The PDK used here is IHP SG13G2 with a modified .lib file: the timing, capacitance and power values were changed, while the .lef, .gds and wire RC files are unchanged. All results below are for the modified .lib, and differ from what the original PDK gives.

File: config.mk
export PLATFORM = ihp-sg13g2
export DESIGN_NAME = wt32_prod_accumulator_flat
export DESIGN_NICKNAME = d
export VERILOG_FILES = /design/src/rtl/wt32_prod_accumulator_if.sv /design/src/rtl/wt32_prod_accumulator.sv /design/src/flat_wrapper.sv
export SDC_FILE = /design/constraint.sdc
export NUM_CORES = 1
export LEC_CHECK = 0
export BUFFER_PORTS_ARGS = -buffer_cell sg13g2_buf_2
export CORE_MARGIN = 20
export CORE_UTILIZATION = 54
export DETAILED_ROUTE_END_ITERATION = 8
export HOLD_SLACK_MARGIN = 0.15
export LIB_FILES = /design/modified/sg13g2_stdcell_typ_1p20V_25C.lib
export PLACE_DENSITY = 0.87
export SLEW_MARGIN = 5
export SYNTH_ARGS = -nofsm -noshare
export SYNTH_HDL_FRONTEND = slang
export SYNTH_SLANG_ARGS = --single-unit
File: constraint.sdc
create_clock -name clk -period 5 [get_ports clk]
set_clock_uncertainty 0.05 [all_clocks]
set_input_delay 1 -clock clk [delete_from_list [all_inputs] [get_ports clk]]
set_output_delay 1 -clock clk [all_outputs]
set_load 0.01 [all_outputs]
File: src/rtl/wt32_prod_accumulator_if.sv
// Handshake bundle between the multiplier product stream, the accumulator and its consumer.
interface wt32_prod_accumulator_if #(
   parameter int unsigned PW = 64,
   parameter int unsigned AW = 72,
   parameter int unsigned CW = 8
);
   logic          in_valid;
   logic          in_ready;
   logic [PW-1:0] in_prod;
   logic          in_last;
   logic          out_valid;
   logic          out_ready;
   logic [AW-1:0] out_sum;
   logic [CW-1:0] out_count;
   logic          out_ovf;

   // Accumulator side: consumes products, produces results
   modport slave (
      input  in_valid, in_prod, in_last, out_ready,
      output in_ready, out_valid, out_sum, out_count, out_ovf
   );

   // Environment side: produces products, consumes results
   modport master (
      output in_valid, in_prod, in_last, out_ready,
      input  in_ready, out_valid, out_sum, out_count, out_ovf
   );
endinterface

File: src/rtl/wt32_prod_accumulator.sv
// Registered dot-product accumulation stage behind the 32x32 multiplier: sums up to LEN
// products per vector and hands the result out over valid/ready.
module wt32_prod_accumulator #(
   parameter int unsigned PW  = 64,
   parameter int unsigned AW  = 72,
   parameter int unsigned LEN = 8,
   parameter int unsigned CW  = 8
) (
   input  logic                     clk,
   input  logic                     rst_n,
   input  logic                     clear,
   wt32_prod_accumulator_if.slave   bus
);

   typedef enum logic {S_ACC, S_DONE} state_t;

   // Elaboration-time guard on the parameter relationships
   if (AW < PW || (2 ** CW) <= LEN || LEN < 1) begin : g_bad_param
      $error("wt32_prod_accumulator: illegal PW/AW/LEN/CW combination");
   end

   state_t        r_state, w_state;
   logic [AW-1:0] r_acc, w_acc;
   logic [CW-1:0] r_cnt, w_cnt;
   logic [AW-1:0] r_out_sum, w_out_sum;
   logic [CW-1:0] r_out_count, w_out_count;
   logic          r_out_ovf, w_out_ovf;
   logic          r_in_ready, w_in_ready;
   logic          r_out_valid, w_out_valid;

   logic [AW:0]   w_sum;
   logic [CW-1:0] w_cnt_inc;
   logic          w_hs_in;
   logic          w_hs_out;

   assign w_sum     = {1'b0, r_acc} + (AW+1)'(bus.in_prod);
   assign w_cnt_inc = r_cnt + CW'(1);
   assign w_hs_in   = bus.in_valid & r_in_ready;
   assign w_hs_out  = r_out_valid & bus.out_ready;

   // Next-state and datapath update; clear overrides any handshake
   always_comb begin
      w_state     = r_state;
      w_acc       = r_acc;
      w_cnt       = r_cnt;
      w_out_sum   = r_out_sum;
      w_out_count = r_out_count;
      w_out_ovf   = r_out_ovf;
      if (clear) begin
         w_state   = S_ACC;
         w_acc     = '0;
         w_cnt     = '0;
         w_out_ovf = 1'b0;
      end else begin
         case (r_state)
            S_ACC: begin
               if (w_hs_in) begin
                  w_acc     = w_sum[AW-1:0];
                  w_out_ovf = r_out_ovf | w_sum[AW];
                  w_cnt     = w_cnt_inc;
                  if (w_cnt_inc == CW'(LEN) || bus.in_last) begin
                     w_out_sum   = w_sum[AW-1:0];
                     w_out_count = w_cnt_inc;
                     w_state     = S_DONE;
                  end
               end
            end
            S_DONE: begin
               if (w_hs_out) begin
                  w_acc     = '0;
                  w_cnt     = '0;
                  w_out_ovf = 1'b0;
                  w_state   = S_ACC;
               end
            end
            default: w_state = S_ACC;
         endcase
      end
      w_in_ready  = (w_state == S_ACC);
      w_out_valid = (w_state == S_DONE);
   end

   // State and output registers; in_ready stays low until the first edge after reset
   always_ff @(posedge clk or negedge rst_n) begin
      if (!rst_n) begin
         r_state     <= S_ACC;
         r_acc       <= '0;
         r_cnt       <= '0;
         r_out_sum   <= '0;
         r_out_count <= '0;
         r_out_ovf   <= 1'b0;
         r_in_ready  <= 1'b0;
         r_out_valid <= 1'b0;
      end else begin
         r_state     <= w_state;
         r_acc       <= w_acc;
         r_cnt       <= w_cnt;
         r_out_sum   <= w_out_sum;
         r_out_count <= w_out_count;
         r_out_ovf   <= w_out_ovf;
         r_in_ready  <= w_in_ready;
         r_out_valid <= w_out_valid;
      end
   end

   assign bus.in_ready  = r_in_ready;
   assign bus.out_valid = r_out_valid;
   assign bus.out_sum   = r_out_sum;
   assign bus.out_count = r_out_count;
   assign bus.out_ovf   = r_out_ovf;

endmodule

File: src/flat_wrapper.sv
// flat-port wrapper written by rule: the top's interface ports become plain ports
module wt32_prod_accumulator_flat 
#(
   parameter int unsigned PW  = 64,
   parameter int unsigned AW  = 72,
   parameter int unsigned LEN = 8,
   parameter int unsigned CW  = 8
)
  (clk, rst_n, clear, bus_in_valid, bus_in_prod, bus_in_last, bus_out_ready, bus_in_ready, bus_out_valid, bus_out_sum, bus_out_count, bus_out_ovf);
  wt32_prod_accumulator_if #(.PW(PW), .AW(AW), .CW(CW)) bus_i ();
  input  logic clk;
  input  logic rst_n;
  input  logic clear;
  input wire logic [$bits(bus_i.in_valid)-1:0] bus_in_valid;
  input wire logic [$bits(bus_i.in_prod)-1:0] bus_in_prod;
  input wire logic [$bits(bus_i.in_last)-1:0] bus_in_last;
  input wire logic [$bits(bus_i.out_ready)-1:0] bus_out_ready;
  output wire logic [$bits(bus_i.in_ready)-1:0] bus_in_ready;
  output wire logic [$bits(bus_i.out_valid)-1:0] bus_out_valid;
  output wire logic [$bits(bus_i.out_sum)-1:0] bus_out_sum;
  output wire logic [$bits(bus_i.out_count)-1:0] bus_out_count;
  output wire logic [$bits(bus_i.out_ovf)-1:0] bus_out_ovf;
  assign bus_i.in_valid = bus_in_valid;
  assign bus_i.in_prod = bus_in_prod;
  assign bus_i.in_last = bus_in_last;
  assign bus_i.out_ready = bus_out_ready;
  assign bus_in_ready = bus_i.in_ready;
  assign bus_out_valid = bus_i.out_valid;
  assign bus_out_sum = bus_i.out_sum;
  assign bus_out_count = bus_i.out_count;
  assign bus_out_ovf = bus_i.out_ovf;
  wt32_prod_accumulator #(.PW(PW), .AW(AW), .LEN(LEN), .CW(CW)) u_core (.clk(clk), .rst_n(rst_n), .clear(clear), .bus(bus_i));
endmodule
File: ihp-sg13g2_excerpts/config.mk
# From ihp-sg13g2/config.mk (excerpt)
# A value set with ?= is a default, which the design's own settings replace.
export DONT_USE_CELLS += \
sg13g2_lgcp_1 \
sg13g2_sighold \
sg13g2_slgcp_1 \
sg13g2_dfrbp_2
export MIN_ROUTING_LAYER    ?= Metal2
export MAX_ROUTING_LAYER    ?= Metal5
File: ihp-sg13g2_excerpts/tech.lef
# From ihp-sg13g2/lef/sg13g2_tech.lef (excerpt)
LAYER Metal1
  TYPE ROUTING ;
  DIRECTION HORIZONTAL ;
  PITCH 0.42 ;
  WIDTH 0.16 ;
END Metal1
LAYER Metal2
  TYPE ROUTING ;
  DIRECTION VERTICAL ;
  PITCH 0.48 ;
  WIDTH 0.20 ;
END Metal2
LAYER Metal3
  TYPE ROUTING ;
  DIRECTION HORIZONTAL ;
  PITCH 0.42 ;
  WIDTH 0.20 ;
END Metal3
LAYER Metal4
  TYPE ROUTING ;
  DIRECTION VERTICAL ;
  PITCH 0.48 ;
  WIDTH 0.20 ;
END Metal4
LAYER Metal5
  TYPE ROUTING ;
  DIRECTION HORIZONTAL ;
  PITCH 0.42 ;
  WIDTH 0.20 ;
END Metal5
# From ihp-sg13g2/lef/sg13g2_stdcell.lef (excerpt)
SITE CoreSite
  CLASS CORE ;
  SIZE 0.48 BY 3.78 ;
END CoreSite
File: ihp-sg13g2_excerpts/setRC.tcl
# From ihp-sg13g2/setRC.tcl (excerpt)
# Resistance in kohm and capacitance in pF, per um of wire. Final timing uses extracted values instead.
set_layer_rc -layer Metal2 -resistance 2.53519E-03 -capacitance 1.69121E-04
set_layer_rc -layer Metal3 -resistance 1.54329E-03 -capacitance 1.82832E-04
set_layer_rc -layer Metal4 -resistance 6.31424E-04 -capacitance 1.66454E-04
set_layer_rc -layer Metal5 -resistance 6.84051E-04 -capacitance 8.57431E-05
set_wire_rc -signal -resistance 2.07259E-03 -capacitance 1.73072E-04
set_wire_rc -clock -resistance 2.48603E-03 -capacitance 1.44812E-04
File: ihp-sg13g2_excerpts/modified/cells.lib
/* modified .lib (not the original values) */
/* Excerpt of the modified library that the flow read. It holds, for a selection of cell families,
   the type with the most total area after synthesis of the first run. It also covers part of the
   worst setup path after layout of the first run. Delay tables are given for some arcs of that
   path, cut to the rows and columns near its slews and loads. Where several tables fit an arc's
   edges, the slowest sets its delay; tables that set no delay on this path are left out. Further
   tables are examples, with their first few index points only. Other cells, attributes and tables
   are omitted. */
/* /design/modified/sg13g2_stdcell_typ_1p20V_25C.lib (modified) */
library (sg13g2_stdcell_typ_1p20V_25C) {
  delay_model : table_lookup;
  capacitive_load_unit (1,pf);
  leakage_power_unit : "1pW";
  time_unit : "1ns";
  voltage_unit : "1V";
  input_threshold_pct_fall : 50;
  input_threshold_pct_rise : 50;
  nom_voltage : 1.2;
  output_threshold_pct_fall : 50;
  output_threshold_pct_rise : 50;
  slew_lower_threshold_pct_fall : 20;
  slew_lower_threshold_pct_rise : 20;
  slew_upper_threshold_pct_fall : 80;
  slew_upper_threshold_pct_rise : 80;
  power_lut_template (POWER_7x7ds1) {
    variable_1 : input_transition_time;
    variable_2 : total_output_net_capacitance;
  }
  lu_table_template (TIMING_DELAY_7x7ds1) {
    variable_1 : input_net_transition;
    variable_2 : total_output_net_capacitance;
  }
  power_lut_template (passive_POWER_7x1ds1) {
    variable_1 : input_transition_time;
  }
  cell (sg13g2_a21o_1) {
    area : 12.7008;
    cell_leakage_power : 284.933;
    pin (X) {
      direction : "output";
      function : "((A1*A2)+B1)";
      max_capacitance : 0.3;
    }
    pin (A1) {
      direction : "input";
      capacitance : 0.00315239;
    }
    pin (A2) {
      direction : "input";
      capacitance : 0.00325651;
    }
    pin (B1) {
      direction : "input";
      capacitance : 0.00305269;
    }
  }
  cell (sg13g2_a221oi_1) {
    area : 14.5152;
    pin (Y) {
      direction : "output";
      function : "!((A1*A2)+(B1*B2)+C1)";
      max_capacitance : 0.3;
      timing () {
        related_pin : "B1";
        timing_sense : negative_unate;
        timing_type : combinational;
        when : "(A1 * !A2 * B2 * !C1)";
        cell_rise (TIMING_DELAY_7x7ds1) {
          index_1 ("0.0186, 0.0966, 0.174");
          index_2 ("0.001, 0.0234");
          values ( \
            "0.159377, 0.494707", \
            "0.203915, 0.544337", \
            "0.236449, 0.587701" \
          );
        }
      }
    }
    pin (A1) {
      direction : "input";
      capacitance : 0.0034412;
    }
    pin (A2) {
      direction : "input";
      capacitance : 0.00348287;
    }
    pin (B1) {
      direction : "input";
      capacitance : 0.00339245;
    }
    pin (B2) {
      direction : "input";
      capacitance : 0.00350388;
    }
    pin (C1) {
      direction : "input";
      capacitance : 0.00331284;
    }
  }
  cell (sg13g2_and2_1) {
    area : 9.072;
    cell_leakage_power : 264.211;
    pin (X) {
      direction : "output";
      function : "(A*B)";
      max_capacitance : 0.3;
      timing () {
        related_pin : "A";
        timing_sense : positive_unate;
        timing_type : combinational;
        cell_rise (TIMING_DELAY_7x7ds1) {
          index_1 ("0.0186, 0.0966");
          index_2 ("0.001, 0.0234");
          values ( \
            "0.110717, 0.225587", \
            "0.164474, 0.280969" \
          );
        }
      }
    }
    pin (A) {
      direction : "input";
      capacitance : 0.00256799;
    }
    pin (B) {
      direction : "input";
      capacitance : 0.00256148;
    }
  }
  cell (sg13g2_buf_1) {
    area : 7.2576;
    cell_leakage_power : 119.142;
    pin (X) {
      direction : "output";
      function : "A";
      max_capacitance : 0.3;
    }
    pin (A) {
      direction : "input";
      capacitance : 0.00235393;
    }
  }
  cell (sg13g2_buf_2) {
    area : 9.072;
    pin (X) {
      direction : "output";
      function : "A";
      max_capacitance : 0.6;
      timing () {
        related_pin : "A";
        timing_sense : positive_unate;
        timing_type : combinational;
        cell_fall (TIMING_DELAY_7x7ds1) {
          index_1 ("0.0186, 0.0966, 0.174");
          index_2 ("0.001, 0.0468");
          values ( \
            "0.112938, 0.226751", \
            "0.180058, 0.296276", \
            "0.224187, 0.343928" \
          );
        }
      }
    }
    pin (A) {
      direction : "input";
      capacitance : 0.00272403;
    }
  }
  cell (sg13g2_dfrbpq_1) {
    area : 48.9888;
    cell_leakage_power : 638.145;
    pin (Q) {
      direction : "output";
      function : "IQ";
      max_capacitance : 0.3;
      timing () {
        related_pin : "CLK";
        timing_sense : non_unate;
        timing_type : rising_edge;
        cell_rise (TIMING_DELAY_7x7ds1) {
          index_1 ("0.0186, 0.0966");
          index_2 ("0.001, 0.0234, 0.039");
          values ( \
            "0.226652, 0.321256, 0.384064", \
            "0.28113, 0.376568, 0.439544" \
          );
        }
      }
    }
    pin (CLK) {
      direction : "input";
      capacitance : 0.00296356;
      internal_power () {
        rise_power (passive_POWER_7x1ds1) {
          index_1 ("0.0186, 0.0966, 0.174");
          values ( \
            "0.00640714, 0.00618309, 0.0061984" \
          );
        }
      }
    }
    pin (D) {
      direction : "input";
      capacitance : 0.00151899;
    }
    pin (RESET_B) {
      direction : "input";
      capacitance : 0.00544273;
    }
    ff (IQ,IQN) {
      clear : "RESET_B'";
      clocked_on : "CLK";
      next_state : "D";
    }
  }
  cell (sg13g2_inv_1) {
    area : 5.4432;
    cell_leakage_power : 68.6735;
    pin (Y) {
      direction : "output";
      function : "!(A)";
      max_capacitance : 0.3;
      timing () {
        related_pin : "A";
        timing_sense : negative_unate;
        timing_type : combinational;
        cell_rise (TIMING_DELAY_7x7ds1) {
          index_1 ("0.0186, 0.0966");
          index_2 ("0.001, 0.0234, 0.039");
          values ( \
            "0.0374278, 0.154512, 0.233209", \
            "0.0724968, 0.23183, 0.313662" \
          );
        }
      }
    }
    pin (A) {
      direction : "input";
      capacitance : 0.00378503;
    }
  }
  cell (sg13g2_mux2_1) {
    area : 18.144;
    cell_leakage_power : 490.215;
    pin (X) {
      direction : "output";
      function : "(!S*A0)+(S*A1)";
      max_capacitance : 0.3;
      timing () {
        related_pin : "A0";
        timing_sense : positive_unate;
        timing_type : combinational;
        cell_rise (TIMING_DELAY_7x7ds1) {
          index_1 ("0.0186, 0.0966");
          index_2 ("0.001, 0.0234");
          values ( \
            "0.12442, 0.235637", \
            "0.180349, 0.29209" \
          );
        }
      }
    }
    pin (A0) {
      direction : "input";
      capacitance : 0.00325324;
    }
    pin (A1) {
      direction : "input";
      capacitance : 0.00337499;
    }
    pin (S) {
      direction : "input";
      capacitance : 0.00590886;
    }
  }
  cell (sg13g2_nand2_1) {
    area : 7.2576;
    cell_leakage_power : 135.68;
    pin (Y) {
      direction : "output";
      function : "!(A*B)";
      max_capacitance : 0.3;
    }
    pin (A) {
      direction : "input";
      capacitance : 0.00285707;
    }
    pin (B) {
      direction : "input";
      capacitance : 0.00294834;
    }
  }
  cell (sg13g2_nand2_2) {
    area : 10.8864;
    pin (Y) {
      direction : "output";
      function : "!(A*B)";
      max_capacitance : 0.6;
      timing () {
        related_pin : "A";
        timing_sense : negative_unate;
        timing_type : combinational;
        cell_fall (TIMING_DELAY_7x7ds1) {
          index_1 ("0.0186, 0.0966, 0.174");
          index_2 ("0.001, 0.0468, 0.078");
          values ( \
            "0.0333108, 0.154184, 0.233982", \
            "0.058397, 0.203862, 0.284629", \
            "0.0725513, 0.247012, 0.332734" \
          );
        }
      }
    }
    pin (A) {
      direction : "input";
      capacitance : 0.0055357;
    }
    pin (B) {
      direction : "input";
      capacitance : 0.005656;
    }
  }
  cell (sg13g2_nor2_1) {
    area : 7.2576;
    cell_leakage_power : 159.213;
    pin (Y) {
      direction : "output";
      function : "!(A+B)";
      max_capacitance : 0.3;
      timing () {
        related_pin : "A";
        timing_sense : negative_unate;
        timing_type : combinational;
        cell_rise (TIMING_DELAY_7x7ds1) {
          index_1 ("0.0186, 0.0966");
          index_2 ("0.001, 0.0234, 0.039");
          values ( \
            "0.0562102, 0.231709, 0.352013", \
            "0.0879182, 0.273414, 0.394122" \
          );
        }
      }
    }
    pin (A) {
      direction : "input";
      capacitance : 0.00370963;
    }
    pin (B) {
      direction : "input";
      capacitance : 0.00356125;
    }
  }
  cell (sg13g2_o21ai_1) {
    area : 9.072;
    cell_leakage_power : 165.898;
    pin (Y) {
      direction : "output";
      function : "!((A1+A2)*B1)";
      max_capacitance : 0.3;
      timing () {
        related_pin : "A1";
        timing_sense : negative_unate;
        timing_type : combinational;
        cell_rise (TIMING_DELAY_7x7ds1) {
          index_1 ("0.0186, 0.0966");
          index_2 ("0.001, 0.0234");
          values ( \
            "0.116973, 0.391347", \
            "0.16686, 0.448056" \
          );
        }
      }
      internal_power () {
        related_pin : "B1";
        rise_power (POWER_7x7ds1) {
          index_1 ("0.0186, 0.0966, 0.174");
          index_2 ("0.001, 0.0234");
          values ( \
            "0.00167436, 0.0021821", \
            "0.00152273, 0.00194875", \
            "0.00166932, 0.00180573" \
          );
        }
      }
    }
    pin (A1) {
      direction : "input";
      capacitance : 0.003911;
    }
    pin (A2) {
      direction : "input";
      capacitance : 0.0038751;
    }
    pin (B1) {
      direction : "input";
      capacitance : 0.00372317;
    }
  }
  cell (sg13g2_or2_1) {
    area : 9.072;
    cell_leakage_power : 157.406;
    pin (X) {
      direction : "output";
      function : "(A+B)";
      max_capacitance : 0.3;
      timing () {
        related_pin : "A";
        timing_sense : positive_unate;
        timing_type : combinational;
        cell_rise (TIMING_DELAY_7x7ds1) {
          index_1 ("0.0186, 0.0966");
          index_2 ("0.001, 0.0234, 0.039");
          values ( \
            "0.0918777, 0.199416, 0.270212", \
            "0.152455, 0.260846, 0.331728" \
          );
        }
      }
    }
    pin (A) {
      direction : "input";
      capacitance : 0.002765;
    }
    pin (B) {
      direction : "input";
      capacitance : 0.00257277;
    }
  }
  cell (sg13g2_xnor2_1) {
    area : 14.5152;
    cell_leakage_power : 315.523;
    pin (Y) {
      direction : "output";
      function : "!(A^B)";
      max_capacitance : 0.3;
      timing () {
        related_pin : "B";
        timing_sense : non_unate;
        timing_type : combinational;
        cell_fall (TIMING_DELAY_7x7ds1) {
          index_1 ("0.0186, 0.0966");
          index_2 ("0.001, 0.0234, 0.039");
          values ( \
            "0.0438053, 0.143899, 0.211133", \
            "0.0709071, 0.182245, 0.250375" \
          );
        }
      }
      internal_power () {
        related_pin : "B";
        rise_power (POWER_7x7ds1) {
          index_1 ("0.0186, 0.0966, 0.174");
          index_2 ("0.001, 0.0234");
          values ( \
            "0.00540917, 0.00538669", \
            "0.00517988, 0.00528708", \
            "0.00518367, 0.00529656" \
          );
        }
      }
    }
    pin (A) {
      direction : "input";
      capacitance : 0.00579044;
    }
    pin (B) {
      direction : "input";
      capacitance : 0.00524096;
    }
  }
}
(results with the modified .lib)
* After elaboration in Yosys (flattened, before gate mapping)
Cells that the tools add are included.
Storage, ports and cells: flip-flop bits (word level) 163, bits of input ports 70, output and inout port bits 83, word-level logic and storage cells 38
Cells by class: add/subtract/negate cells 2, eq/ne operators 3, muxes and demuxes 17, bitwise logic cells 6, reduce and logical (&&, ||, !) cells 3
Operators by type and width (count):
- $mux 72 | 3
- $pmux 72 s2 | 1
- $add 72x64->73 | 1
- $mux 8 | 3
- $pmux 8 s2 | 1
- $add 8x1->8 const B | 1
- $eq 8x4->1 const B | 1
- $mux 1 | 7
- $pmux 1 s2 | 2
- $reduce_and 4->1 | 1
- $ne 3x2->1 const B | 1
- $ne 3x3->1 const B | 1
- $not 1->1 | 3
- $and 1x1->1 | 2
- $reduce_and 2->1 | 1
- $logic_or 1x1->1 | 1
- $or 1x1->1 | 1

* Depth between registers and ports, before layout
Gate-level depths: netlist of the first run.
word-level depth 8, mapped depth 18, depth with buffers taken out 15

* Worst setup path before layout of the first run
OpenSTA, ideal clock, no wires.
path type input-to-reg, start input bus_in_prod[1], end register u_core.r_out_sum[44] (netlist: u_core.bus.out_sum[44]), library setup time 0.183 ns, arrival time 4.995 ns, required time 4.767 ns, path slack -0.228 ns, stages 15, buffers on the path 0, cells stage by stage nor2_2 -> o21ai_1 -> a221oi_1 -> a21o_2 -> a21oi_2 -> o21ai_1 -> o21ai_1 -> nand4_1 -> a21oi_2 -> a221oi_1 -> o21ai_1 -> o21ai_1 -> and2_2 -> mux2_1 -> a21o_1
On the way: word-level cells in the longest chain between the ends 1
Ends and longest elaborated chain:
- from (decl) | line flat_wrapper.sv:15 | input wire logic [$bits(bus_i.in_prod)-1:0] bus_in_prod;
- $add 72x64->73 | line wt32_prod_accumulator.sv:36 | assign w_sum = {1'b0, r_acc} + (AW+1)'(bus.in_prod);
- to (signal assigned) | line wt32_prod_accumulator.sv:98 | r_out_sum <= w_out_sum;
- to (decl) | line wt32_prod_accumulator.sv:25 | logic [AW-1:0] r_out_sum, w_out_sum;
No other way between the ends. A chain may end at the register's enable or synchronous reset.

* Final worst setup path of the first run
start input bus_in_prod[2], end register u_core.r_acc[62]
On the way: word-level cells in the longest chain between the ends 4
Ends and longest elaborated chain:
- $add 72x64->73 | line wt32_prod_accumulator.sv:36
- $mux 72 | line wt32_prod_accumulator.sv:57 | if (w_hs_in) begin
- $pmux 72 s2 | line wt32_prod_accumulator.sv:55 | case (r_state)
- $mux 72 | line wt32_prod_accumulator.sv:49 | if (clear) begin
- to (signal assigned) | line wt32_prod_accumulator.sv:96 | r_acc <= w_acc;
- to (decl) | line wt32_prod_accumulator.sv:23 | logic [AW-1:0] r_acc, w_acc;
No other way between the ends. The select of a mux whose other input is x is not followed.

* Cells and area after synthesis of the first run, for the excerpt's cell types
Instances and area:
- dfrbpq_1 | count 163, area of all instances 7985.2 sq um
- o21ai_1 | count 230, area of all instances 2086.6 sq um
- xnor2_1 | count 111, area of all instances 1611.2 sq um
- nand2_1 | count 188, area of all instances 1364.4 sq um
- buf_1 | count 144, area of all instances 1045.1 sq um
- a21o_1 | count 63, area of all instances 800.2 sq um
- nor2_1 | count 97, area of all instances 704.0 sq um
- inv_1 | count 81, area of all instances 440.9 sq um
- and2_1 | count 33, area of all instances 299.4 sq um
- a221oi_1 | count 16, area of all instances 232.2 sq um
- or2_1 | count 25, area of all instances 226.8 sq um
- mux2_1 | count 5, area of all instances 90.7 sq um
- buf_2 | count 1, area of all instances 9.1 sq um
- types not in the excerpt (19) | count 355, area of all instances 3895.9 sq um
- all cells | count 1512, area of all instances 20791.6 sq um

* Worst setup path after layout of the first run, arc by arc
With extracted wires. A load is pins plus wire; the timer also models wire resistance, so a delay can differ from the table's value at that load.
Launch: path type input-to-reg, input arrival 1.0000 ns
Arcs:
- buf_2 | timing arc A to X, edges fall to fall, wire delay to the input 0.0001 ns, slew at the input 0.0002 ns, load 0.0181 pF, cell delay 0.1393 ns
- a22oi_1 | timing arc A2 to Y, edges fall to rise, wire delay to the input 0.0004 ns, slew at the input 0.0722 ns, load 0.0093 pF, cell delay 0.2197 ns
- o21ai_1 | timing arc B1 to Y, edges rise to fall, wire delay to the input 0.0001 ns, slew at the input 0.1928 ns, load 0.0077 pF, cell delay 0.1860 ns
- a221oi_1 | timing arc B1 to Y, edges fall to rise, wire delay to the input 0.0001 ns, slew at the input 0.1440 ns, load 0.0046 pF, cell delay 0.2798 ns
- buf_2 | timing arc A to X, edges rise to rise, wire delay to the input 0.0001 ns, slew at the input 0.2138 ns, load 0.0250 pF, cell delay 0.3056 ns
- a21o_2 | timing arc A2 to X, edges rise to rise, wire delay to the input 0.0008 ns, slew at the input 0.1214 ns, load 0.0187 pF, cell delay 0.2715 ns
- nand2_2 | timing arc A to Y, edges rise to fall, wire delay to the input 0.0003 ns, slew at the input 0.0935 ns, load 0.0207 pF, cell delay 0.1194 ns
- a22oi_1 | timing arc B1 to Y, edges fall to rise, wire delay to the input 0.0005 ns, slew at the input 0.1732 ns, load 0.0131 pF, cell delay 0.3172 ns
- a22oi_1 | timing arc A2 to Y, edges rise to fall, wire delay to the input 0.0002 ns, slew at the input 0.2663 ns, load 0.0042 pF, cell delay 0.2253 ns
- buf_2 | timing arc A to X, edges fall to fall, wire delay to the input 0.0000 ns, slew at the input 0.1337 ns, load 0.0292 pF, cell delay 0.2731 ns
- o21ai_1 | timing arc A2 to Y, edges fall to rise, wire delay to the input 0.0008 ns, slew at the input 0.1090 ns, load 0.0174 pF, cell delay 0.3732 ns
- nand4_1 | timing arc D to Y, edges rise to fall, wire delay to the input 0.0004 ns, slew at the input 0.3733 ns, load 0.0087 pF, cell delay 0.2735 ns
- a21oi_2 | timing arc A2 to Y, edges fall to rise, wire delay to the input 0.0001 ns, slew at the input 0.1874 ns, load 0.0184 pF, cell delay 0.2590 ns
- o21ai_1 | timing arc A2 to Y, edges rise to fall, wire delay to the input 0.0001 ns, slew at the input 0.1862 ns, load 0.0130 pF, cell delay 0.2506 ns
- o21ai_1 | timing arc B1 to Y, edges fall to rise, wire delay to the input 0.0002 ns, slew at the input 0.2557 ns, load 0.0156 pF, cell delay 0.2882 ns
- buf_1 | timing arc A to X, edges rise to rise, wire delay to the input 0.0002 ns, slew at the input 0.3395 ns, load 0.0081 pF, cell delay 0.2890 ns
- xnor2_1 | timing arc B to Y, edges rise to fall, wire delay to the input 0.0001 ns, slew at the input 0.0945 ns, load 0.0099 pF, cell delay 0.1141 ns
- o21ai_1 | timing arc A1 to Y, edges fall to rise, wire delay to the input 0.0001 ns, slew at the input 0.0892 ns, load 0.0057 pF, cell delay 0.2213 ns
At the end point: arrival time 5.4105 ns, required time 5.5082 ns, path slack 0.0977 ns

(results with the modified .lib)
==> results by group, run 1 <==
Power and ir drop
  • Maximum vdd ir drop: between 0.002 and 0.003 V
  • Pwr per Cell Area: roughly 130 mW/mm²
  • Internal power: between 0.002 and 0.0025 W
  • Gate power share: 0.269
  • Reg power frac: 0.413
  • Net switching power: 0.001170 W
  • Pleak: about 1500 nW
  • Sw Share: 0.3640
  • Total power: 0.003215 W
  • Clk network pwr share: 0.318

Timing
  • Worst Tran Pin Value: between 0.9 and 1 ns
  • Final period demand of the worst path: between 4 and 5 ns
  • Setup ws final: approximately 0.1 ns
  • Hold Vio Cnt, Final: 0
  • Max Slew Vio Count: 0
  • Fmax: slightly above 0.2 GHz
  • Worst slew margin: 0.6154
  • Crit share post-route: 0.9805
  • Final hold slack: around 0.4 ns
  • Setup-failing EPs final: 0
  • Max-fanout violation count: 1

Clocking
  • Clock Latency Late Sink: around 0.8 ns
  • CTS tree: done
  • Inserted Clock Buffers: 49
  • Hold buffer count at CTS: 0
  • H-tree levels: 5
  • CTS sink count: ~160
  • Clk buf depth: 3
  • CTS root buf: buf_8
  • Clock transition at path regs: roughly 0.050 ns

Logic synthesis
  • Post-synthesis cell type count: 32
  • Sequential share of the synthesized area: 0.3841
  • Post-synthesis cell area: about 0.021 mm²
  • Yosys Warn Count: 1
  • Syn nets: between 1500 and 2000
  • Synth area leaders: dfrbpq_1, o21ai_1, xnor2_1, nand2_1, buf_1
  • Top-area cell type share of the netlist area: 0.3841
  • Area leader, netlist: dfrbpq_1
  • Syn_area_per_cell: ~14 µm²
  • Synth Instances: around 1500
  • Post-synthesis register bit count: 163
  • Leading register cell type out of synthesis: dfrbpq_1

Global routing
  • First-pass GRT wire length: ~73000 µm
  • Gr usage total: 0.1106
  • Vias in the first global route: about 11000
  • Largest net degree at the start of global routing: 17
  • Initial antenna violation count: 0
  • Gr ovfl total: 0

Setup path
  • Crit-path max FO: 5
  • Crit-path cells: buf_2, a22oi_1, o21ai_1, a221oi_1, buf_2, a21o_2, nand2_2, a22oi_1, a22oi_1, buf_2, o21ai_1, nand4_1, a21oi_2, o21ai_1, o21ai_1, buf_1, xnor2_1, o21ai_1
  • Cells on worst reg2reg path: 17
  • CP startpoint kind: input pin
  • CP max stage delay: 0.37 ns
  • Crit path top cell by count: o21ai_1
  • Setup crit end kind: register
  • Critical Path RT: between 5 and 6 ns
  • Slowest cell on crit path: o21ai_1
  • Arr. time, crit path: 5.41 ns
  • Worst r2r src: u_core.r_acc[44]$_DFFE_PN0P_
  • Setup Crit Path Kind: in2reg
  • RR Endpoint: u_core.r_acc[62]$_DFFE_PN0P_
  • R2R setup slack: ~0.13 ns

Cells and area
  • Area delta synth->final: 20.31%
  • Reg area: between 0.007 and 0.008 mm²
  • Fill count: ~1800
  • Final nets: a little under 2000
  • Multi-input logic area: about 0.011 mm²
  • Commonest non-fill, non-tap cell in the layout: buf_1
  • Final Core Density: 0.6626
  • Most frequent cells in the layout: buf_1, o21ai_1, nand2_1
  • Ant. Diodes: 0
  • Fraction of layout cells with a size suffix above 1: 0.1270

Worst hold path
  • Hold depth: 2
  • HP Class: reg2reg
  • Hold endpoint: u_core.bus.out_sum[54]$_DFFE_PN0P_
  • HP Start: u_core.bus.out_sum[54]$_DFFE_PN0P_

Placed design
  • Port Buffers: approximately 150
  • DPL Wire Length: ~37000 µm
  • Gpl congestion: 0.5373
  • Place WS: -0.6205 ns

Die
  • Core Footprint: between 0.03 and 0.04 mm²
  • Die Wd: 236.2 µm
  • Die Span Y: ~240 µm
  • # Taps: 0
  • Initial core utilization: 0.5507
  • Die Area: between 0.05 and 0.06 mm²
  • Boundary pin count: approximately 150
  • Floorplan row count: around 50

Routing
  • Routed Antenna Nets: 0
  • Remaining DRCs: 0
  • DR vias: around 12000
  • Post-Route WL: about 48000 µm
  • Via-to-Cell Ratio: ~6.3
  • Wire per inst: 25.43 µm
  • DR WL Metal3: slightly above 20000 µm
  • DR iter-0 viols: 693
  • DR WL Metal4: between 2000 and 3000 µm
  • Wl on Metal2: approximately 25000 µm
  • Drt pass-1 iters: 5

Run status
  • Failing checks: max-fanout violations
  • Status: finished, violations left

Job
  • Max-cap violations: 0
## how the worst max path moves through the flow
stage                            startpoint                                  to  slack (ns)
3_3_place_gp                 bus_in_prod[1]  u_core.bus.out_sum[63]$_DFFE_PN0P_       -0.35
3_5_place_dp                 bus_in_prod[2]  u_core.bus.out_sum[63]$_DFFE_PN0P_       -0.62
2_1_floorplan                bus_in_prod[1]  u_core.bus.out_sum[44]$_DFFE_PN0P_       -0.17
6_report                     bus_in_prod[2]        u_core.r_acc[62]$_DFFE_PN0P_         0.1
5_1_grt        u_core.r_acc[11]$_DFFE_PN0P_        u_core.r_acc[62]$_DFFE_PN0P_       -0.13
4_1_cts         u_core.r_acc[2]$_DFFE_PN0P_  u_core.bus.out_sum[63]$_DFFE_PN0P_        0.13
## worst max-delay path, delay by kind of cell
kind | cells | cell delay, ns
and+or+nand+nor | 2 | 0.39
xor gates and xnor gates | 1 | 0.11
AOI/OAI and AO/OA | 11 | 2.90
buffers and inverters | 4 | 1.01
## through the flow
stage / TNS (ns) / cells / area, µm²
after CTS: 0 / 1865 / 24790
after floorplan: -0.1672 / 1512 / 20800
final: 0 / 1882 / 25020
after global placement: -6.053 / 1812 / 23250
after global routing: -0.3981 / 1882 / 25020
after detailed placement: -18.30 / 1812 / 23250
## state kept, by name, indices dropped and copies added (netlist names)
name,count
u_core.bus.in_ready,1
u_core.bus.out_count,8
u_core.bus.out_ovf,1
u_core.bus.out_sum,72
u_core.r_acc,72
u_core.r_cnt,8
u_core.r_state,1
## cells by family (layout without fill, tap and decap cells)
family                 after synthesis  in the layout  synth area share
AND/OR/NAND/NOR                    512            512            0.2094
multiplexers                         5              5          0.004363
AO/OA/AOI/OAI                      431            431            0.2077
buffers and inverters              227            597           0.07304
XOR/XNOR                           174            174            0.1215
flip-flops                         163            163            0.3841
## final cells by class
cell class / instances / area share
multi-input cells: 1122 / 0.4540
repair buffers: 464 / 0.1477
inverters: 81 / 0.01762
clock buffers: 52 / 0.06121
flip-flops and latches: 163 / 0.3194
## metal layers
layer,global-route usage,part of all wire,up-vias
Metal5,0,0,-
Metal4,0.004965,0.052,0
Metal3,0.1685,0.43,491
Metal2,0.2818,0.52,5379
Metal1,-,-,5971
## power groups by stage
| stage | combinational [W] | sequential [W] | clock, W |
|---|---|---|---|
| after detailed placement | 0.000840 | 0.00134 | 0 |
| after CTS | 0.000850 | 0.00133 | 0.00103 |
| after global routing | 0.000957 | 0.00135 | 0.00109 |
| after global placement | 0.000802 | 0.00134 | 0 |
| after floorplan | 0.000529 | 0.00131 | 0 |
| final | 0.000864 | 0.00133 | 0.00102 |
## timing repair
item                       4_1_cts  5_1_grt
setup buffers                    1       17
cloned                           0        0
pin swaps                        1       24
resized for setup                0       18
setup endpoints to repair        2       35
## synth_stat cells (2+ instances only)
cell and n:
mux2_1 5, inv_1 81, dfrbpq_1 163, nand2_1 188, and2_1 33, buf_1 144, nand4_1 14, nand2b_1 13
or3_1 7, nand3b_1 20, nor2b_1 5, a22oi_1 37, and4_1 2, a21o_1 63, a21oi_2 4, nor2_1 97
nor3_1 38, o21ai_1 230, xor2_1 63, a21oi_1 80, nand3_1 37, a221oi_1 16, nor4_1 16, or4_1 2
and3_1 13, or2_1 25, xnor2_1 111
Note: power is estimated with default switching activity, not from simulation.
==> run 2, diff against run 1 <==
--- a/config.mk
+++ b/config.mk
@@ -5,9 +5,10 @@
 export SDC_FILE = /design/constraint.sdc
 export NUM_CORES = 1
 export LEC_CHECK = 0
+export ABC_AREA = 1
 export BUFFER_PORTS_ARGS = -buffer_cell sg13g2_buf_2
 export CORE_MARGIN = 20
-export CORE_UTILIZATION = 54
+export CORE_UTILIZATION = 53
 export DETAILED_ROUTE_END_ITERATION = 8
 export HOLD_SLACK_MARGIN = 0.15
 export LIB_FILES = /design/modified/sg13g2_stdcell_typ_1p20V_25C.lib
(results with the modified .lib)
==> run 2 against run 1 <==
  * The flow still finishes with violations (max-fanout violations)
  * Critical endpoint is now u_core.bus.out_sum[70]$_DFFE_PN0P_
  * Cell area shrank 15%
  * Fmax grew 21%
  * Non-clock buffer count shrank 246
  * Count of clock-buffer cells in the layout is the same
  * Hold slack lost 0.016 ns
  * Combinational power shrank 14%
  * Via count shrank 23%
  * Cell count shrank 17%
==> results by group, run 2 <==
Power and ir drop
  • Pwr per Cell Area: 146.6 mW/mm² (+14%)
  • Maximum vdd ir drop: 0.002875 V (-3.4%)
  • Pleak: 1433 nW (-5.9%)

Setup path
  • Arr. time, crit path: 4.62 ns (-0.79 ns)
  • Slowest cell on crit path: dfrbpq_1
  • CP startpoint kind: register
  • Setup crit end kind: register
  • Critical Path RT: 5.57 ns (+0.06 ns)
  • Crit path top cell by count: nand2_2
  • CP max stage delay: 0.32 ns (-0.05 ns)
  • Crit-path max FO: 6 (+1)
  • R2R setup slack: 0.95 ns (+0.82 ns)
  • Setup Crit Path Kind: reg2reg

Die
  • Die Wd: 224.5 µm (-4.9%)
  • Die Area: 0.05042 mm² (-9.7%)
  • Die Span Y: 224.5 µm (-4.9%)
  • Initial core utilization: 0.5397 (-0.01104)
  • Floorplan row count: 48 (-5.9%)
  • # Taps: 0 (unchanged)
  • Boundary pin count: 153 (unchanged)
  • Core Footprint: 0.03344 mm² (-11%)

Timing
  • Worst slew margin: 0.7536 (+0.1382)
  • Max-fanout violation count: 1 (unchanged)
  • Setup ws final: 0.9537 ns (+0.8560 ns)
  • Max Slew Vio Count: 0 (unchanged)
  • Final hold slack: 0.3766 ns (-0.01572 ns)
  • Crit share post-route: 0.8093 (-0.1712)
  • Worst Tran Pin Value: 0.6178 ns (-0.3465 ns)
  • Setup TNS: 0 ns (unchanged)
  • Setup-failing EPs final: 0 (unchanged)
  • Final period demand of the worst path: 4.046 ns (-0.8560 ns)
  • RSZ-0062 raised after global routing: no
  • Hold Vio Cnt, Final: 0 (unchanged)
  • Fmax: 0.2471 GHz (+21%)

Routing
  • DR vias: 9091 (-23%)
  • Via-to-Cell Ratio: 5.828 (-7.4%)
  • Wire per inst: 23.63 µm (-7.1%)
  • DR iter-0 viols: 431 (-38%)
  • Routed Antenna Nets: 0 (unchanged)
  • Post-Route WL: 36860 µm (-23%)
  • Remaining DRCs: 0 (unchanged)
  • Drt pass-1 iters: 4 (-1)

Logic synthesis
  • Top-area cell type share of the netlist area: 0.4424 (+0.05834)
  • Sequential share of the synthesized area: 0.4424 (+0.05834)
  • Area leader, netlist: dfrbpq_1
  • Post-synthesis register bit count: 163 (unchanged)
  • Leading register cell type out of synthesis: dfrbpq_1
  • Most frequent cell after synthesis: nand2_1
  • Synth Instances: 1318 (-13%)
  • Synth area leaders: dfrbpq_1, nand2_1, mux2_1, nor2_1, inv_1
  • Synth top cells by count: nand2_1, inv_1, dfrbpq_1
  • Post-synthesis cell area: 0.01805 mm² (-13%)
  • Syn_area_per_cell: 13.69 µm² (-0.42%)
  • Post-synthesis cell type count: 26 (-19%)
  • Yosys Warn Count: 1 (unchanged)
  • Syn nets: 1388 (-12%)

Cells and area
  • Final Core Density: 0.6349 (-0.02776)
  • Fraction of layout cells with a size suffix above 1: 0.1577 (+0.03070)
  • Fill count: 1706 (-7.1%)
  • Ant. Diodes: 0 (unchanged)
  • Area delta synth->final: 17.63%
  • Final non-filler cell total: 1560 (-17%)
  • Most frequent cells in the layout: nand2_1, inv_1, buf_2
  • Final nets: 1629 (-17%)
  • Commonest non-fill, non-tap cell in the layout: nand2_1

Placed design
  • Gpl congestion: 0.5228 (-2.7%)
  • Port Buffers: 152 (unchanged)
  • Placed insts: 1508 (-17%)
  • Place WS: 0.2219 ns (+0.8423 ns)
  • DPL Wire Length: 29160 µm (-22%)

Clocking
  • CTS root buf: buf_8
  • Post-CTS resize count: 0 (unchanged)
  • Inserted Clock Buffers: 49 (unchanged)
  • Setup Buffers After CTS: 0 (-1)
  • Clk buf depth: 3 (unchanged)
  • Hold buffer count at CTS: 0 (unchanged)
  • Clock Latency Late Sink: 0.80 ns (about the same)
  • Clock transition at path regs: 0.05 ns (about the same)
  • H-tree levels: 5 (unchanged)
  • CTS tree: done
  • CTS sink count: 163 (unchanged)

Run status
  • Status: finished, violations left
  • Failing checks: max-fanout violations

Global routing
  • Gr usage total: 0.09651 (-0.01414)
  • Vias in the first global route: 9160 (-18%)
  • Largest net degree at the start of global routing: 17 (unchanged)
  • Initial antenna violation count: 0 (unchanged)
  • First-pass GRT wire length: 58140 µm (-20%)
  • Gr ovfl total: 0 (unchanged)

Worst hold path
  • HP Class: reg2reg

Job
  • Max-cap violations: 0 (unchanged)
## run 2: cell count changes in the layout (fill, tap and decap cells not counted), sizes merged, moves of 55 or more
cell,change
buf,-246
o21ai,-154
nand2,+127
inv,+122
mux2,+63
nor2,+63
a21o,-57
xor2,-55
## run 2: cells by family after synthesis
| group | Yosys count | synth area share |
|---|---|---|
| multiplexers | 68 | 0.06836 |
| buffers and inverters | 231 | 0.07378 |
| XOR/XNOR | 76 | 0.06112 |
| AND/OR/NAND/NOR | 599 | 0.2611 |
| AO/OA/AOI/OAI | 181 | 0.09329 |
| flip-flops | 163 | 0.4424 |
## run 2: worst max-delay path: cells and delay by family, from the launching register on
kind	cells	cell delay (ns)
XOR/XNOR	1	0.19
flip-flops	1	0.32
AND/OR/NAND/NOR	32	3.30
## run 2: final timing paths
check                                                    from                                  to  cells after the start
setup / recovery                  u_core.r_acc[1]$_DFFE_PN0P_  u_core.bus.out_sum[70]$_DFFE_PN0P_                     33
max in group asynchronous                               rst_n        u_core.r_acc[56]$_DFFE_PN0P_                      4
hold / removal             u_core.bus.out_sum[69]$_DFFE_PN0P_  u_core.bus.out_sum[69]$_DFFE_PN0P_                      2
setup reg to reg                  u_core.r_acc[1]$_DFFE_PN0P_  u_core.bus.out_sum[70]$_DFFE_PN0P_                     33
hold reg to reg            u_core.bus.out_sum[69]$_DFFE_PN0P_  u_core.bus.out_sum[69]$_DFFE_PN0P_                      2
min in group asynchronous                               rst_n        u_core.r_acc[47]$_DFFE_PN0P_                      1
## run 2: per-layer routing
layer / wire length (µm) / part of all wire / track usage
Metal5: 41 / 0.0011 / 0
Metal4: 1256 / 0.034 / 0.0004326
Metal2: 20070 / 0.54 / 0.2518
Metal3: 15490 / 0.42 / 0.1458
## run 2: cell type report
type	instances	area (µm²)	area share
clock buffers	52	1531	0.07212
inverters	203	1107	0.05213
multi-input cells	924	8733	0.4113
flip-flops and latches	163	7985	0.3761
repair buffers	218	1876	0.08836
## run 2: where the power goes
| group | switching, W | internal (W) |
|---|---|---|
| Sequential | 0.000121 | 0.00124 |
| Combinational | 0.000487 | 0.000253 |
| Clock | 0.000452 | 0.000556 |
## run 2: metrics by stage
| stage | cell area (µm²) | power, W |
|---|---|---|
| final | 21230 | 0.003112 |
| after detailed placement | 19700 | 0.002114 |
| after floorplan | 18050 | 0.001799 |
| after global placement | 19700 | 0.002081 |
| after CTS | 21230 | 0.003133 |
| after global routing | 21230 | 0.003296 |
==> run 3, diff against run 2 <==
--- a/config.mk
+++ b/config.mk
@@ -5,14 +5,14 @@
 export SDC_FILE = /design/constraint.sdc
 export NUM_CORES = 1
 export LEC_CHECK = 0
-export ABC_AREA = 1
+export ABC_AREA = 0
 export BUFFER_PORTS_ARGS = -buffer_cell sg13g2_buf_2
 export CORE_MARGIN = 20
-export CORE_UTILIZATION = 53
+export CORE_UTILIZATION = 60
 export DETAILED_ROUTE_END_ITERATION = 8
 export HOLD_SLACK_MARGIN = 0.15
 export LIB_FILES = /design/modified/sg13g2_stdcell_typ_1p20V_25C.lib
-export PLACE_DENSITY = 0.87
+export PLACE_DENSITY = 0.91
 export SLEW_MARGIN = 5
 export SYNTH_ARGS = -nofsm -noshare
 export SYNTH_HDL_FRONTEND = slang
==> constraint.sdc (replaced) <==
create_clock -name clk -period 3.8 [get_ports clk]
set_clock_uncertainty 0.05 [all_clocks]
set_input_delay 0.76 -clock clk [delete_from_list [all_inputs] [get_ports clk]]
set_output_delay 0.76 -clock clk [all_outputs]
set_load 0.01 [all_outputs]
(results with the modified .lib)
==> run 3 against run 2 <==
  * The flow finishes with violations (max-fanout violations, negative setup slack)
  * Fmax down 18%
  * Via count rose by 47%
  * First-iteration DRC count rose to 2.7 times the previous value
  * Count of clock-buffer cells in the layout unchanged
  * Cell area grew 26%
==> results by group, run 3 (synthesis results as in run 1) <==
Cells and area
  • Ant. Diodes: 0 (unchanged)
  • Fill count: 1282 (-25%)
  • Most frequent cells in the layout: buf_1, o21ai_1, buf_2
  • Commonest non-fill, non-tap cell in the layout: buf_1
  • Reg area: 0.008000 mm² (+0.18%)
  • Multi-input logic area: 0.01155 mm² (+32%)
  • Final Core Density: 0.7936 (+0.1587)
  • Fraction of layout cells with a size suffix above 1: 0.1535 (-0.004217)
  • Area delta synth->final: 28.64%
  • Final nets: 2141 (+31%)

Power and ir drop
  • Reg power frac: 0.393 (-0.045)
  • Sw Share: 0.3745 (+0.03387)
  • Pwr per Cell Area: 163.7 mW/mm² (+12%)
  • Internal power: 0.002738 W (+34%)
  • Total power: 0.004378 W (+41%)
  • Maximum vdd ir drop: 0.009935 V (+250%)
  • Pleak: 982.6 nW (-31%)
  • Clk network pwr share: 0.309 (-0.015)
  • Gate power share: 0.297 (+0.059)
  • Net switching power: 0.001640 W (+55%)

Run status
  • Status: finished, violations left
  • Failing checks: max-fanout violations, negative setup slack

Routing
  • Routed Antenna Nets: 0 (unchanged)
  • Via-to-Cell Ratio: 6.439 (+10%)
  • DR iter-0 viols: 1146 (+170%)
  • Remaining DRCs: 0 (unchanged)
  • DR vias: 13340 (+47%)
  • Drt pass-1 iters: 5 (+1)
  • Wire per inst: 26.50 µm (+12%)
  • Post-Route WL: 54910 µm (+49%)

Timing
  • Max-fanout violation count: 1 (unchanged)
  • Final period demand of the worst path: 4.937 ns (+0.8903 ns)
  • Max Slew Vio Count: 0 (unchanged)
  • RSZ-0062 raised after global routing: yes
  • Fmax: 0.2026 GHz (-18%)
  • Worst Tran Pin Value: 0.5453 ns (-0.07254 ns)
  • Setup ws final: -1.137 ns (-2.090 ns)
  • Setup-failing EPs final: 85 (+85)
  • Crit share post-route: 1.299 (+0.4898)
  • Hold Vio Cnt, Final: 0 (unchanged)
  • Worst slew margin: 0.7825 (+0.02893)

Placed design
  • DPL Wire Length: 39150 µm (+34%)
  • Port Buffers: 152 (unchanged)
  • Gpl congestion: 0.5422 (+3.7%)

Setup path
  • CP startpoint kind: register
  • Worst r2r src: u_core.r_acc[40]$_DFFE_PN0P_
  • RR Endpoint: u_core.r_acc[62]$_DFFE_PN0P_
  • Setup Crit Path Kind: reg2reg
  • Cells on worst reg2reg path: 16 (-52%)
  • Arr. time, crit path: 5.43 ns (+0.81 ns)
  • Crit-path max FO: 6 (unchanged)
  • R2R setup slack: -1.14 ns (-2.09 ns)
  • Setup crit end kind: register
  • Critical Path RT: 4.30 ns (-1.27 ns)

Worst hold path
  • HP Class: in2reg
  • Hold depth: 2 (unchanged)
  • HP Start: bus_out_ready
  • Hold endpoint: u_core.r_state$_DFF_PN0_

Die
  • # Taps: 0 (unchanged)
  • Floorplan row count: 48 (unchanged)
  • Initial core utilization: 0.6169 (+0.07721)
  • Die Wd: 226.2 µm (+0.72%)
  • Die Span Y: 226.2 µm (+0.72%)
  • Core Footprint: 0.03370 mm² (+0.78%)
  • Die Area: 0.05115 mm² (+1.4%)
  • Boundary pin count: 153 (unchanged)

Clocking
  • Clock transition at path regs: 0.05 ns (about the same)
  • CTS sink count: 163 (unchanged)
  • Inserted Clock Buffers: 49 (unchanged)
  • Clock Latency Late Sink: 0.79 ns (about the same)
  • CTS tree: done
  • Clk buf depth: 3 (unchanged)
  • H-tree levels: 5 (unchanged)
  • CTS root buf: buf_8

Global routing
  • First-pass GRT wire length: 84450 µm (+45%)
  • Vias in the first global route: 12600 (+38%)
  • Initial antenna violation count: 0 (unchanged)
  • Largest net degree at the start of global routing: 17 (unchanged)
  • Gr usage total: 0.1380 (+0.04144)
  • Gr ovfl total: 0 (unchanged)

Job
  • Max-cap violations: 0 (unchanged)
## run 3: cell count changes in the layout (fill, tap and decap cells not counted), moves of 63 or more
cell and change:
mux2_1 -63, nor2_1 -67, nand2_1 -109, o21ai_1 +154
inv_1 -123, buf_1 +402
## run 3: worst max path at each step
stage	from	to	slack (ns)	cells past startpoint
floorplan	bus_in_prod[1]	u_core.bus.out_sum[44]$_DFFE_PN0P_	-1.11	15
global placement	bus_in_prod[2]	u_core.bus.out_sum[63]$_DFFE_PN0P_	-1.32	18
detailed placement	bus_in_prod[2]	u_core.r_acc[62]$_DFFE_PN0P_	-1.50	17
CTS	u_core.r_acc[1]$_DFFE_PN0P_	u_core.r_acc[62]$_DFFE_PN0P_	-0.89	16
global route	u_core.r_acc[2]$_DFFE_PN0P_	u_core.r_acc[44]$_DFFE_PN0P_	-1.38	17
finish	u_core.r_acc[40]$_DFFE_PN0P_	u_core.r_acc[62]$_DFFE_PN0P_	-1.14	16
## run 3: power groups by stage
stage | registers, W | logic (W) | clock network (W)
after floorplan | 0.00173 | 0.000707 | 0
after global placement | 0.00172 | 0.00114 | 0
after detailed placement | 0.00174 | 0.00121 | 0
after CTS | 0.00172 | 0.00125 | 0.00135
after global routing | 0.00174 | 0.00144 | 0.00143
final | 0.00172 | 0.00130 | 0.00135
## run 3: cell type report
| class | instances | area share |
|---|---|---|
| repair buffers | 654 | 0.1951 |
| inverters | 81 | 0.01662 |
| clock buffers | 52 | 0.05725 |
| flip-flops and latches | 163 | 0.2991 |
| multi-input cells | 1122 | 0.4320 |
## run 3: per-layer routing
layer / GRT usage / part of all wire / wire length (µm)
Metal5: 0 / 0.00066 / 36
Metal4: 0.01460 / 0.11 / 5876
Metal3: 0.1939 / 0.40 / 21870
Metal2: 0.3645 / 0.49 / 27130
## run 3: worst max-delay path: stages, from the launching register on
cell and delay [ns]:
dfrbpq_1 0.28, buf_1 0.26, a21o_1 0.29, a221oi_1 0.37
nand2b_1 0.19, nor2_1 0.09, a21oi_1 0.25, and4_1 0.38
a22oi_1 0.30, o21ai_1 0.54, nand4_1 0.35, a21oi_2 0.27
o21ai_1 0.22, o21ai_1 0.25, buf_1 0.28, xnor2_1 0.12
o21ai_1 0.22
## run 3: metrics by stage
stage	instance area, µm²	setup TNS, ns	setup slack, ns	instances	hold slack (ns)
final	26750	-54.93	-1.137	2072	0.2602
after global routing	26750	-84.80	-1.379	2072	0.2426
after CTS	26620	-44.28	-0.8888	2068	0.2239
after detailed placement	24710	-104.51	-1.502	1986	0.3757
after global placement	24700	-89.56	-1.323	1985	0.3677
after floorplan	20960	-36.16	-1.112	1512	0.3760
## run 3: repair_timing
| item | in CTS | in global routing |
|---|---|---|
| pin swaps | 66 | 56 |
| hold buffers | 0 | 0 |
| setup endpoints to repair | 82 | 102 |
| resized for setup | 38 | 28 |
| setup buffers | 37 | 15 |
